[config.mk]
export PLATFORM = asap7
export DESIGN_NAME = perf_multi
export DESIGN_NICKNAME = d
export VERILOG_FILES = /design/src/rtl/perf_multi.sv
export SDC_FILE = /design/constraint.sdc
export NUM_CORES = 1
export LEC_CHECK = 0
export BUFFER_PORTS_ARGS = -buffer_cell BUFx2_ASAP7_75t_R
export CORE_MARGIN = 2
export CORE_UTILIZATION = 55
export CORNER = BC
export CTS_CLUSTER_DIAMETER = 40
export DETAILED_ROUTE_END_ITERATION = 12
export PLACE_DENSITY = 0.73
export SYNTH_ARGS = -nofsm -noshare
export SYNTH_HDL_FRONTEND = slang
export SYNTH_SLANG_ARGS = --single-unit
[constraint.sdc]
# times in ps, capacitances in fF
create_clock -name clk -period 420 [get_ports clk]
set_input_delay 21 -clock clk [delete_from_list [all_inputs] [get_ports clk]]
set_output_delay 21 -clock clk [all_outputs]
set_load 1 [all_outputs]
[src/rtl/perf_multi.sv]
// Multi-channel performance monitor: total/busy/idle plus NUM_EVENTS event counters,
// with one-shot (start..done) or windowed snapshot modes and sticky per-counter overflow.

module perf_counter #(
    parameter int W        = 32,
    parameter int SATURATE = 1
) (
    input  logic         clk,
    input  logic         rst_n,
    input  logic         en,
    input  logic         clr_all,
    input  logic         clr_win,
    input  logic         inc,
    output logic [W-1:0] cnt_nxt,
    output logic         ovf
);
    logic [W-1:0] cnt;
    logic         at_max;

    assign at_max = &cnt;

    // Value including this cycle's increment; also what a snapshot captures.
    always_comb begin
        cnt_nxt = cnt;
        if (inc && !(at_max && SATURATE != 0))
            cnt_nxt = cnt + W'(1);
    end

    always_ff @(posedge clk) begin
        if (!rst_n) begin
            cnt <= '0;
            ovf <= 1'b0;
        end else if (clr_all) begin
            cnt <= '0;
            ovf <= 1'b0;
        end else if (en) begin
            cnt <= clr_win ? '0 : cnt_nxt;
            if (inc && at_max)
                ovf <= 1'b1;
        end
    end
endmodule

module perf_multi #(
    parameter int COUNTER_WIDTH = 32,
    parameter int NUM_EVENTS    = 4,
    parameter int SATURATE      = 1
) (
    input  logic                                    clk,
    input  logic                                    rst_n,
    input  logic                                    start_pulse,
    input  logic                                    done_pulse,
    input  logic                                    abort_pulse,
    input  logic                                    busy_signal,
    input  logic [NUM_EVENTS-1:0]                   event_inc,
    input  logic [COUNTER_WIDTH-1:0]                window_len,
    output logic [(NUM_EVENTS+3)*COUNTER_WIDTH-1:0] snapshot_data,
    output logic [NUM_EVENTS+2:0]                   overflow_flags,
    output logic                                    sample_valid,
    output logic                                    measuring
);
    localparam int W  = COUNTER_WIDTH;
    localparam int NC = NUM_EVENTS + 3;

    localparam logic [0:0] S_IDLE      = 1'b0;
    localparam logic [0:0] S_MEASURING = 1'b1;

    logic [0:0]            state;
    logic [W-1:0]          win_cnt, win_len_r;
    logic [NC-1:0]         inc_vec;
    logic [NC-1:0][W-1:0]  cnt_nxt, snap_r;
    logic                  meas, win_last;
    logic                  do_abort, do_done, do_exp, do_start;

    assign meas     = (state == S_MEASURING);
    assign win_last = (win_len_r != '0) && (win_cnt == win_len_r - W'(1));

    // abort > done > window expiry > start
    assign do_abort = meas && abort_pulse;
    assign do_done  = meas && !abort_pulse && done_pulse;
    assign do_exp   = meas && !abort_pulse && !done_pulse && win_last;
    assign do_start = start_pulse && (!meas || (!abort_pulse && !done_pulse && !win_last));

    assign inc_vec = {event_inc, ~busy_signal, busy_signal, 1'b1};

    genvar g;
    generate
        for (g = 0; g < NC; g++) begin : g_cnt
            perf_counter #(.W(W), .SATURATE(SATURATE)) u_cnt (
                .clk     (clk),
                .rst_n   (rst_n),
                .en      (meas),
                .clr_all (do_start),
                .clr_win (do_exp),
                .inc     (inc_vec[g]),
                .cnt_nxt (cnt_nxt[g]),
                .ovf     (overflow_flags[g])
            );
        end
    endgenerate

    always_ff @(posedge clk) begin
        if (!rst_n) begin
            state        <= S_IDLE;
            win_cnt      <= '0;
            win_len_r    <= '0;
            snap_r       <= '0;
            sample_valid <= 1'b0;
        end else begin
            sample_valid <= do_done || do_exp;
            if (do_done || do_exp)
                snap_r <= cnt_nxt;

            if (do_start || do_exp)
                win_cnt <= '0;
            else if (meas)
                win_cnt <= win_cnt + W'(1);

            if (do_start)
                win_len_r <= window_len;

            if (do_abort || do_done)
                state <= S_IDLE;
            else if (do_start)
                state <= S_MEASURING;
        end
    end

    assign snapshot_data = snap_r;
    assign measuring     = meas;
endmodule
[asap7_excerpts/config.mk]
# Excerpt of asap7/config.mk
# The design's config.mk overrides what is set with ?=.
export DONT_USE_CELLS          = *x1p*_ASAP7* *xp*_ASAP7*
export DONT_USE_CELLS          += SDF* ICG*
export PLACE_DENSITY ?= 0.60
export MIN_ROUTING_LAYER       ?= M2
export MIN_CLK_ROUTING_LAYER   ?= M4
export MAX_ROUTING_LAYER       ?= M7
[asap7_excerpts/tech.lef]
# Excerpt of asap7/lef/asap7_tech_1x_201209.lef
LAYER M2
  TYPE ROUTING ;
  DIRECTION HORIZONTAL ;
  WIDTH 0.018 ;
  PITCH 0.045 0.036 ;
END M2
LAYER M3
  TYPE ROUTING ;
  DIRECTION VERTICAL ;
  PITCH 0.036 ;
  WIDTH 0.018 ;
END M3
LAYER M4
  TYPE ROUTING ;
  DIRECTION HORIZONTAL ;
  PITCH 0.048 ;
  WIDTH 0.024 ;
END M4
LAYER M5
  TYPE ROUTING ;
  DIRECTION VERTICAL ;
  PITCH 0.048 ;
  WIDTH 0.024 ;
END M5
LAYER M6
  TYPE ROUTING ;
  DIRECTION HORIZONTAL ;
  PITCH 0.064 ;
  WIDTH 0.032 ;
END M6
LAYER M7
  TYPE ROUTING ;
  DIRECTION VERTICAL ;
  PITCH 0.064 ;
  WIDTH 0.032 ;
  TYPE ROUTING ;
  DIRECTION VERTICAL ;
END M7
# Excerpt of asap7/lef/asap7sc7p5t_28_R_1x_220121a.lef
SITE asap7sc7p5t
  CLASS CORE ;
  SIZE 0.054 BY 0.270 ;
END asap7sc7p5t
[asap7_excerpts/setRC.tcl]
# Excerpt of asap7/setRC.tcl
# Resistance in kohm and capacitance in fF, per um of wire. Final timing uses extracted values instead.
set_layer_rc -layer M2 -resistance 4.62311E-02 -capacitance 1.84542E-01
set_layer_rc -layer M3 -resistance 3.63251E-02 -capacitance 1.53955E-01
set_layer_rc -layer M4 -resistance 2.03083E-02 -capacitance 1.89434E-01
set_layer_rc -layer M5 -resistance 1.93005E-02 -capacitance 1.71593E-01
set_layer_rc -layer M6 -resistance 1.18619E-02 -capacitance 1.76146E-01
set_layer_rc -layer M7 -resistance 1.25311E-02 -capacitance 1.47030E-01
set_wire_rc -signal -resistance 3.23151E-02 -capacitance 1.73323E-01
set_wire_rc -clock -resistance 5.13971E-02 -capacitance 1.44549E-01
[asap7_excerpts/cells.lib]
/* Parts of the Liberty data used for synthesis and timing (excerpt, values as in the source). It
   holds, for a selection of cell families, the type with the most total area after synthesis of run
   1. Some cells of the worst setup path after synthesis of run 1 are included. Delay tables are
   given for some arcs of that path. Units and nominal conditions, the same in each file, are given
   once. Everything else is left out. */
/* asap7/lib/NLDM/asap7sc7p5t_INVBUF_RVT_FF_nldm_220122.lib.gz */
library (asap7sc7p5t_INVBUF_RVT_FF_nldm_211120) {
  delay_model : table_lookup;
  capacitive_load_unit (1,ff);
  leakage_power_unit : "1pW";
  time_unit : "1ps";
  voltage_unit : "1V";
  input_threshold_pct_fall : 50;
  input_threshold_pct_rise : 50;
  nom_temperature : 0;
  nom_voltage : 0.77;
  output_threshold_pct_fall : 50;
  output_threshold_pct_rise : 50;
  slew_lower_threshold_pct_fall : 10;
  slew_lower_threshold_pct_rise : 10;
  slew_upper_threshold_pct_fall : 90;
  slew_upper_threshold_pct_rise : 90;
  operating_conditions (PVT_0P77V_0C) {
    process : 1;
    temperature : 0;
    voltage : 0.77;
  }
  lu_table_template (delay_template_7x7_x1) {
    variable_1 : input_net_transition;
    variable_2 : total_output_net_capacitance;
  }
  cell (BUFx2_ASAP7_75t_R) {
    area : 0.0729;
    leakage_power () {
      value : 86.9786;
    }
    pin (Y) {
      direction : output;
      function : "A";
      max_capacitance : 92.16;
    }
    pin (A) {
      direction : input;
      capacitance : 0.577042;
    }
  }
  cell (BUFx3_ASAP7_75t_R) {
    area : 0.08748;
    pin (Y) {
      direction : output;
      function : "A";
      max_capacitance : 92.16;
      timing () {
        related_pin : "A";
        timing_sense : positive_unate;
        timing_type : combinational;
        cell_rise (delay_template_7x7_x1) {
          index_1 ("5, 10, 20, 40, 80, 160, 320");
          index_2 ("1.44, 2.88, 5.76, 11.52, 23.04, 46.08, 92.16");
          values ( \
            "11.5991, 13.2707, 16.1685, 21.4832, 31.7658, 52.1587, 92.8633", \
            "13.1278, 14.7776, 17.6644, 22.9715, 33.2555, 53.6453, 94.3518", \
            "15.8255, 17.495, 20.3944, 25.6585, 35.9459, 56.3511, 97.0527", \
            "19.397, 21.1285, 24.0605, 29.4169, 39.6587, 60.0748, 100.767", \
            "24.01, 25.8579, 28.8689, 34.2457, 44.549, 64.9698, 105.804", \
            "29.7434, 31.8028, 35.0564, 40.4207, 50.6544, 71.1613, 111.883", \
            "36.184, 38.5544, 42.1955, 48.0169, 58.3653, 78.6883, 119.356" \
          );
        }
      }
    }
    pin (A) {
      direction : input;
      capacitance : 0.693513;
    }
  }
}
/* asap7/lib/NLDM/asap7sc7p5t_SIMPLE_RVT_FF_nldm_211120.lib.gz */
library (asap7sc7p5t_SIMPLE_RVT_FF_nldm_250407) {
  lu_table_template (delay_template_7x7) {
    variable_1 : input_net_transition;
    variable_2 : total_output_net_capacitance;
  }
  cell (AND5x2_ASAP7_75t_R) {
    area : 0.2916;
    pin (Y) {
      direction : output;
      function : "(A * B * C * D * E)";
      max_capacitance : 368.64;
      timing () {
        related_pin : "E";
        timing_sense : positive_unate;
        timing_type : combinational;
        cell_rise (delay_template_7x7) {
          index_1 ("5, 10, 20, 40, 80, 160, 320");
          index_2 ("5.76, 11.52, 23.04, 46.08, 92.16, 184.32, 368.64");
          values ( \
            "35.9003, 44.987, 61.1572, 91.8857, 152.695, 274.155, 516.956", \
            "36.7176, 45.8078, 61.9676, 92.703, 153.517, 274.996, 517.848", \
            "37.9501, 47.04, 63.2101, 93.9456, 154.758, 276.242, 519.095", \
            "39.7124, 48.8193, 65.0136, 95.7728, 156.586, 278.061, 520.869", \
            "41.7991, 51.0256, 67.3478, 98.1788, 159.009, 280.44, 523.337", \
            "43.8943, 53.3024, 69.7457, 100.691, 161.687, 283.104, 525.983", \
            "44.7968, 54.7121, 71.6465, 102.9, 163.937, 285.655, 528.368" \
          );
        }
      }
    }
    pin (A) {
      direction : input;
      capacitance : 1.08663;
    }
    pin (B) {
      direction : input;
      capacitance : 1.0386;
    }
    pin (C) {
      direction : input;
      capacitance : 1.07039;
    }
    pin (D) {
      direction : input;
      capacitance : 1.03709;
    }
    pin (E) {
      direction : input;
      capacitance : 1.02537;
    }
  }
  cell (OR3x1_ASAP7_75t_R) {
    area : 0.08748;
    cell_leakage_power : 72.8067;
    leakage_power () {
      value : 72.8067;
    }
    pin (Y) {
      direction : output;
      function : "(A) + (B) + (C)";
      max_capacitance : 46.08;
    }
    pin (A) {
      direction : input;
      capacitance : 0.653695;
    }
    pin (B) {
      direction : input;
      capacitance : 0.613187;
    }
    pin (C) {
      direction : input;
      capacitance : 0.646268;
    }
  }
  cell (XOR2x2_ASAP7_75t_R) {
    area : 0.16038;
    cell_leakage_power : 157.72;
    leakage_power () {
      value : 157.72;
    }
    pin (Y) {
      direction : output;
      function : "(A * !B) + (!A * B)";
      max_capacitance : 92.16;
    }
    pin (A) {
      direction : input;
      capacitance : 0.995826;
    }
    pin (B) {
      direction : input;
      capacitance : 1.08174;
    }
  }
}
/* asap7/lib/NLDM/asap7sc7p5t_SEQ_RVT_FF_nldm_220123.lib */
library (asap7sc7p5t_SEQ_RVT_FF_nldm_220123) {
  cell (DFFHQNx1_ASAP7_75t_R) {
    area : 0.2916;
    leakage_power () {
      value : 150.698;
    }
    pin (QN) {
      direction : output;
      function : "IQN";
      max_capacitance : 46.08;
    }
    pin (CLK) {
      direction : input;
      capacitance : 0.52201;
    }
    pin (D) {
      direction : input;
      capacitance : 0.62135;
    }
    ff (IQN,IQNN) {
      clocked_on : "CLK";
      next_state : "!D";
    }
  }
}
Cells and area after synthesis of run 1, for the excerpt's cell types:

Cells by type
* DFFHQNx1: number 521, total area 151.924 um2
* OR3x1: number 275, total area 24.057 um2
* XOR2x2: number 109, total area 17.481 um2
* BUFx2: number 234, total area 17.059 um2
* BUFx3: number 23, total area 2.012 um2
* AND5x2: number 3, total area 0.875 um2
* other types (31): number 2074, total area 199.207 um2
* total: number 3239, total area 412.614 um2

Slew, load and delay along the worst setup path after synthesis of run 1:

Ideal clock, no wire load.

* kind: register to register
* launch clock arrival: 0.0 ps

Arcs
* DFFHQNx1: timing arc CLK to QN, edge in and out rise to rise, input slew 0.0 ps, load capacitance 1.33 fF, cell delay 35.1 ps
* BUFx6f: timing arc A to Y, edge in and out rise to rise, input slew 16.7 ps, load capacitance 6.41 fF, cell delay 16.5 ps
* AND5x2: timing arc C to Y, edge in and out rise to rise, input slew 10.0 ps, load capacitance 4.81 fF, cell delay 34.0 ps
* AND3x1: timing arc B to Y, edge in and out rise to rise, input slew 22.4 ps, load capacitance 0.69 fF, cell delay 19.8 ps
* BUFx3: timing arc A to Y, edge in and out rise to rise, input slew 9.4 ps, load capacitance 6.12 fF, cell delay 17.8 ps
* AND3x1: timing arc A to Y, edge in and out rise to rise, input slew 15.4 ps, load capacitance 2.30 fF, cell delay 23.9 ps
* XNOR2x2: timing arc A to Y, edge in and out rise to rise, input slew 18.2 ps, load capacitance 1.18 fF, cell delay 23.1 ps
* AND5x1: timing arc D to Y, edge in and out rise to rise, input slew 8.3 ps, load capacitance 1.03 fF, cell delay 30.3 ps
* AND5x2: timing arc E to Y, edge in and out rise to rise, input slew 14.1 ps, load capacitance 3.49 fF, cell delay 33.6 ps
* AO21x1: timing arc A1 to Y, edge in and out rise to rise, input slew 18.2 ps, load capacitance 1.33 fF, cell delay 16.3 ps
* BUFx6f: timing arc A to Y, edge in and out rise to rise, input slew 11.4 ps, load capacitance 9.55 fF, cell delay 16.7 ps
* BUFx12f: timing arc A to Y, edge in and out rise to rise, input slew 13.0 ps, load capacitance 9.90 fF, cell delay 15.4 ps
* BUFx3: timing arc A to Y, edge in and out rise to rise, input slew 9.6 ps, load capacitance 6.12 fF, cell delay 17.9 ps
* AND4x1: timing arc C to Y, edge in and out rise to rise, input slew 15.4 ps, load capacitance 0.63 fF, cell delay 22.4 ps
* AO21x2: timing arc B to Y, edge in and out rise to rise, input slew 10.0 ps, load capacitance 0.62 fF, cell delay 12.1 ps

* arrival time: 334.9 ps
* data required time: 405.0 ps
* slack: 70.0 ps

==> flow_summary_export.csv, run 1 <==
group,metric,value,unit
power,powerDensity,8444,mW/mm²
placed_design,pre_cts_ws,15.51,ps
timing,slew_viol_final,0,
timing,finalCritPeriodShare,98.31,%
timing,setup_viol,0,
timing,period_needed,412.9,ps
critical_path,worstPathRequired,490,ps
placed_design,placement.io_buffers,274,
die,start_util,55.93,%
clock_network,hold_buffers,142,
clock_network,cts_htree_levels,1,
global_routing,overflow,0,
critical_path,crit_arrival,483,ps
synth,synth-xor-area-share,8.124,%
die,die_h,31.39,µm
final_layout,final_area,449.8,µm²
clock_network,clock-sinks,521,
timing,tns,0,ps
critical_path,r2r_slack,7,ps
synth,synthArstFlopShare,0,%
placed_design,dpl-instance-area,426.4,µm²
clock_network,clock_path_buffers,3,
synth,synth_top_cell_area_share,36.82,%
synth,synth-compound-area-share,18.29,%
critical_path,critPathMaxFanout,35,
timing,slew_headroom,16.38,%
final_layout,drive_gt1_share,38.25,%
route,wirelength,9.576,mm
route,ant_nets,0,
route,post_drt_wl_per_cell,2.554,µm
clock_network,clk_latency,79,ps
timing,finalWorstSetupSlack,7.114,ps
synth,synth-simple-area-share,28.82,%
die,core_area,737.7,µm²
clock_network,clk_pin_slew,16,ps
timing,skew,10.70,ps
timing,worst_pin_slew,267.6,ps
die,die_area,985.3,µm²
power,irDropWorstVdd,5.564,mV
synth,syn_area_per_cell,0.1274,µm²
route,vias,30180,
die,rows,100,
critical_path,path_class,"flip-flop to flip-flop",
timing,rsz0062_at_grt,"no",
clock_network,root_buffer,"BUFx8",
final_layout,diodes,0,
synth,syn-num-nets,3281,
status,outcome,"finished, final reports clean",
hold_path,hp-class,"input pin to flip-flop",
clock_network,cts_buffers,28,
synth,ys_ff_latch,521,
final_layout,final_nets,3519,
final_layout,area.growth.synth_to_final,9.014,%
clock_network,cts_setup_buffers,0,
timing,worst_hold_slack,4.993,ps
synth,syn_inst,3239,
placed_design,place.gp.congestion,0.5825,
synth,synth.most_common_cell,"DFFHQNx1",
clock_network,cts_resized,0,
synth,synth.largest_area_cell,"DFFHQNx1",
synth,synth-main-ff-cell,"DFFHQNx1",
synth,netlist_area,412.6,µm²
synth,synth-seq-area-share,36.82,%
route,drtIter0Drc,706,
clock_network,tritoncts,"built",
die,ios,275,
critical_path,worst_setup_path_end_kind,"flip-flop",
synth,synth_area_leaders,"DFFHQNx1, OR3x1, XOR2x2",
route,dr.pass1.iters,7,
synth,synth_fa_ha_area_share,0,%
synth,synth.distinct_cells,37,
critical_path,cp-start-kind,"flip-flop",
timing,final-hold-violation-count,0,
synth,synth_comb_area_leader,"simple AND/OR/NAND/NOR gates",
run,max_cap_viol_count,0,
synth,ys_warn_count,1,
synth,synthTopCellsByCount,"DFFHQNx1, INVx1, OR3x1",
route,drt-vias-per-instance,8.050,
global_routing,first_global_vias,27490,
timing,fmax,2422,MHz
global_routing,grt_max_degree,98,
die,dieWidth,31.39,µm
power,p_leak,0.3008,µW
global_routing,grt.total_usage,11.16,%
route,route.detailed.drc,0,
placed_design,hpwl,6.620,mm
global_routing,grt_pass1_wl,14.75,mm
## layer usage
layer	vias up	GRT usage, %	routed length (µm)
M7	-	0	0
M6	0	0	0
M5	0	1.790	263
M4	215	2.711	977
M3	1842	23.29	4702
M2	16570	26.24	3632
M1	11560	-	-
## critical path: stages, from the launching register on
cell and delay (ps):
DFFHQNx1 50, AND5x2 34, BUFx3 23, AND4x1 32, AND2x2 19, XOR2x2 23
AND5x1 31, AND5x2 34, AO21x2 38, NAND2x2 35, BUFx6f 31, OA211x2 30
## where the power goes
group	internal [µW]	switching, µW	total [µW]
clock network	844	700	1540
logic	141	215	356
registers	1880	16.0	1900
## final cells by class
cell class / count / area [µm²]
Fill cell: 3779 / 287.9
Multi-Input combinational cell: 2171 / 228.0
Sequential cell: 521 / 152.0
Timing Repair Buffer: 474 / 37.12
Inverter: 281 / 12.35
Clock buffer: 42 / 12.20
Tap cell: 251 / 7.319
Clock inverter: 9 / 0.8311
## worst paths after layout
kind                      start                 end  cells past startpoint
min reg2reg  g_cnt[6].u_cnt.ovf  g_cnt[6].u_cnt.ovf                      1
min                 abort_pulse  g_cnt[0].u_cnt.ovf                      5
max                win_len_r[3]  snapshot_data[218]                     11
max reg2reg        win_len_r[3]  snapshot_data[218]                     11
## layout by cell type, fill, tap and decap left out, types with 26 or more instances in the layout
cell / n
AO21x2: 31
AND3x1: 118
NOR2x1: 56
AO21x1: 163
AOI21x1: 140
INVx1: 279
OA21x2: 130
AND4x1: 149
BUFx16f: 26
AND5x1: 47
DFFHQNx1: 520
OAI21x1: 113
NAND2x1: 166
XNOR2x2: 100
XOR2x2: 109
BUFx2: 416
OR3x1: 275
BUFx3: 34
OR4x1: 73
OR2x2: 148
OA211x2: 85
AND2x2: 186
## registers in the layout, summed over array words and instances (netlist names)
| register | flops |
|---|---|
| win_cnt | 32 |
| measuring | 1 |
| snapshot_data | 224 |
| g_cnt.u_cnt.cnt | 224 |
| g_cnt.u_cnt.ovf | 7 |
| win_len_r | 32 |
| sample_valid | 1 |
## per-stage QoR
stage,cells,total power [µW],util (%)
6_report,3749,3798,60.97
5_1_grt,3749,3869,60.97
4_1_cts,3749,3806,60.97
3_5_place_dp,3556,2285,57.80
3_3_place_gp,3556,2282,57.80
2_1_floorplan,3239,2247,-
## cell families after synthesis
logic type	count (synthesis)
flip-flops	521
AO/OA/AOI/OAI	690
buffers and inverters	547
AND/OR/NAND/NOR	1272
XOR/XNOR	209
Power figures use the tool's default switching activity.
==> inputs of run 2 (changes only) <==
--- a/config.mk
+++ b/config.mk
@@ -14,4 +14,6 @@
 export PLACE_DENSITY = 0.73
 export SYNTH_ARGS = -nofsm -noshare
 export SYNTH_HDL_FRONTEND = slang
+export SYNTH_HIERARCHICAL = 1
+export SYNTH_MINIMUM_KEEP_SIZE = 0
 export SYNTH_SLANG_ARGS = --single-unit
==> run 2 against run 1 <==
Net effect:
- the flow now finishes with violations (slew limit, setup timing)
- synthesized cell count rose by 12%
- core utilization fell by 0.48 points
- hold slack improved by 2.3 ps
- clock power rose by 5%
- combinational power rose by 49%
- area after synthesis rose by 11%
- count of clock-buffer cells in the layout fell by 2
- worst setup slack got worse by 13 ps
- maximum frequency fell by 3.0%
- sequential cell count did not move
- largest power group unchanged
==> flow_summary_export.csv, run 2 <==
group,metric,value,unit
final_layout,utilization,60.49,%
clock_network,clock-sinks,521,
critical_path,cp_num_buf_inv,1,
critical_path,cpPeakStageDelay,71,ps
synth,synth-seq-area-share,33.04,%
global_routing,grt_pass1_wl,17.25,mm
synth,syn_area_per_cell,0.1272,µm²
placed_design,placement.io_buffers,274,
final_layout,final_cell_mix,"INVx1, DFFHQNx1, BUFx2",
die,rows,106,
synth,ys_warn_count,39,
final_layout,final_area,499.2,µm²
hold_path,worstHoldEndpoint,"g_cnt[2].u_cnt/cnt[14]",
clock_network,clock_path_buffers,3,
global_routing,grt_max_degree,162,
clock_network,cts_htree_levels,1,
synth,netlist_area,459.8,µm²
synth,synthArstFlopShare,0,%
critical_path,r2r_slack,-6,ps
final_layout,final_common_cell,"INVx1",
placed_design,hpwl,7.994,mm
timing,skew,11.32,ps
final_layout,drive_gt1_share,35.62,%
clock_network,root_buffer,"BUFx8",
route,ant_nets,0,
synth,syn_inst,3614,
critical_path,worst_r2r_endpoint,"snapshot_data[56]",
final_layout,final_nets,3910,
route,dr.pass1.iters,6,
critical_path,slowest_stage,"DFFHQNx1",
critical_path,critPathMaxFanout,161,
placed_design,dpl-instance-area,475.7,µm²
route,route.detailed.drc,0,
die,die_h,32.91,µm
timing,fmax,2350,MHz
global_routing,first_global_vias,31650,
route,drtIter0Drc,1499,
synth,synthTopCellsByCount,"INVx1, DFFHQNx1, OA211x2",
timing,slew_headroom,-96.49,%
final_layout,fillers,4363,
critical_path,crit_chain,"NOR2x2, BUFx6f, AO221x1, OA211x2",
final_layout,area.growth.synth_to_final,8.571,%
critical_path,reg2reg_depth,4,
power,p_leak,0.3302,µW
power,powerDensity,8183,mW/mm²
clock_network,tritoncts,"built",
clock_network,cts_buffers,29,
critical_path,path_class,"flip-flop to flip-flop",
clock_network,clk_latency,81,ps
synth,synth-main-ff-cell,"DFFHQNx1",
route,vias,36410,
power,power.total,4085,µW
synth,synth.distinct_cells,42,
hold_path,holdPathStages,5,
critical_path,worst_setup_path_end_kind,"flip-flop",
global_routing,grt.total_usage,11.97,%
synth,synth.most_common_cell,"INVx1",
synth,synth_area_leaders,"DFFHQNx1, AO221x1, OA211x2",
hold_path,hp-class,"input pin to flip-flop",
timing,worst_pin_slew,628.8,ps
route,post_drt_wl_per_cell,2.748,µm
critical_path,crit_arrival,501,ps
status,failed_checks,"slew limit, setup timing",
hold_path,min_from,"busy_signal",
timing,tns,-90.41,ps
final_layout,diodes,0,
timing,finalCritPeriodShare,101.3,%
timing,slew_viol_final,121,
die,dieWidth,32.91,µm
placed_design,place.gp.congestion,0.6127,
timing,worst_hold_slack,7.338,ps
die,start_util,55.72,%
die,die_area,0.001083,mm²
critical_path,worstPathRequired,496,ps
timing,final-hold-violation-count,0,
global_routing,overflow,0,
synth,ys_ff_latch,521,
die,core_area,825.3,µm²
timing,setup_viol,36,
critical_path,reg2reg_from,"measuring",
timing,finalWorstSetupSlack,-5.576,ps
power,irDropWorstVdd,5.267,mV
clock_network,clk_pin_slew,18,ps
run,max_cap_viol_count,0,
synth,synth_top_cell_area_share,33.04,%
die,ios,275,
status,outcome,"complete, but fails checks",
timing,period_needed,425.6,ps
route,wirelength,11.42,mm
synth,synth.largest_area_cell,"DFFHQNx1",
critical_path,cp-start-kind,"flip-flop",
critical_path,path_delay_family,"compound AO/OA/AOI/OAI gates",
timing,rsz0062_at_grt,"no",
route,drt-vias-per-instance,8.759,
[run 2: cell types whose count changed in the layout (fill, tap and decap cells not counted), sizes merged, moves of 60 or more]
cell | previous run | this run
INV | 290 | 557
AO221 | 0 | 224
OA211 | 85 | 274
OR3 | 275 | 102
AO32 | 1 | 109
OR4 | 73 | 177
AND4 | 150 | 54
OR2 | 148 | 57
NAND2 | 167 | 77
XOR2 | 109 | 36
NOR2 | 58 | 121
XNOR2 | 100 | 160
[run 2: how the worst max path moves through the flow]
stage	from	end	depth (start not counted)
final	measuring	snapshot_data[56]	4
after global routing	win_len_r[15]	g_cnt[4].u_cnt/cnt[14]	16
after CTS	win_len_r[7]	g_cnt[3].u_cnt/cnt[15]	13
after detailed placement	win_len_r[7]	g_cnt[2].u_cnt/cnt[15]	13
after global placement	win_len_r[7]	g_cnt[2].u_cnt/cnt[15]	13
after floorplan	win_len_r[16]	g_cnt[0].u_cnt/cnt[22]	16
[run 2: cell families after synthesis]
group | synth area share, %
XOR/XNOR | 6.836
buffers and inverters | 10.28
AO/OA/AOI/OAI | 29.02
other | 0.009513
flip-flops | 33.04
AND/OR/NAND/NOR | 20.81
[run 2: worst reg2reg max path, delay by kind of cell, from the launching register on]
family | cells | stage delay, ps
simple gates | 1 | 34
flops | 1 | 71
compound gates | 2 | 290
buf+inv | 1 | 29
[run 2: layout make-up]
class	count	area (µm²)	area share (%)
clock buffer	40	12.38	2.480
clock inverter	14	2.012	0.4030
sequential	521	151.9	30.44
multi-input combinational	2269	262.1	52.49
tap	266	7.757	1.554
tie	4	0.1750	0.03505
timing repair buffer	497	38.99	7.810
inverter	546	23.91	4.790
[run 2: through the flow]
step	cells	setup WS (ps)
after floorplan	3617	0.2240
after global placement	3983	5.327
after detailed placement	3983	1.598
after CTS	4154	2.058
after global routing	4157	0.7426
final	4157	-5.576
[run 2: repair_timing]
action | in CTS | in global routing
endpoints found under the setup margin | 0 | 47
hold endpoints to repair | 76 | 0
setup buffers | 0 | 2
hold buffers | 117 | 0
resized for setup | 0 | 7
[run 2: per-layer routing]
metal / wire length (µm) / global-route usage [%] / up-vias
M3: 5515 / 24.28 / 2937
M2: 4149 / 29.27 / 19580
M4: 1450 / 2.538 / 268
M1: - / - / 13620
M7: 0 / 0 / -
M6: 11 / 0 / 0
M5: 298 / 1.930 / 8
[run 2: report_power, final]
group          internal (µW)  switching [µW]
Clock                    879             736
Sequential              1920            17.7
Combinational            254             278
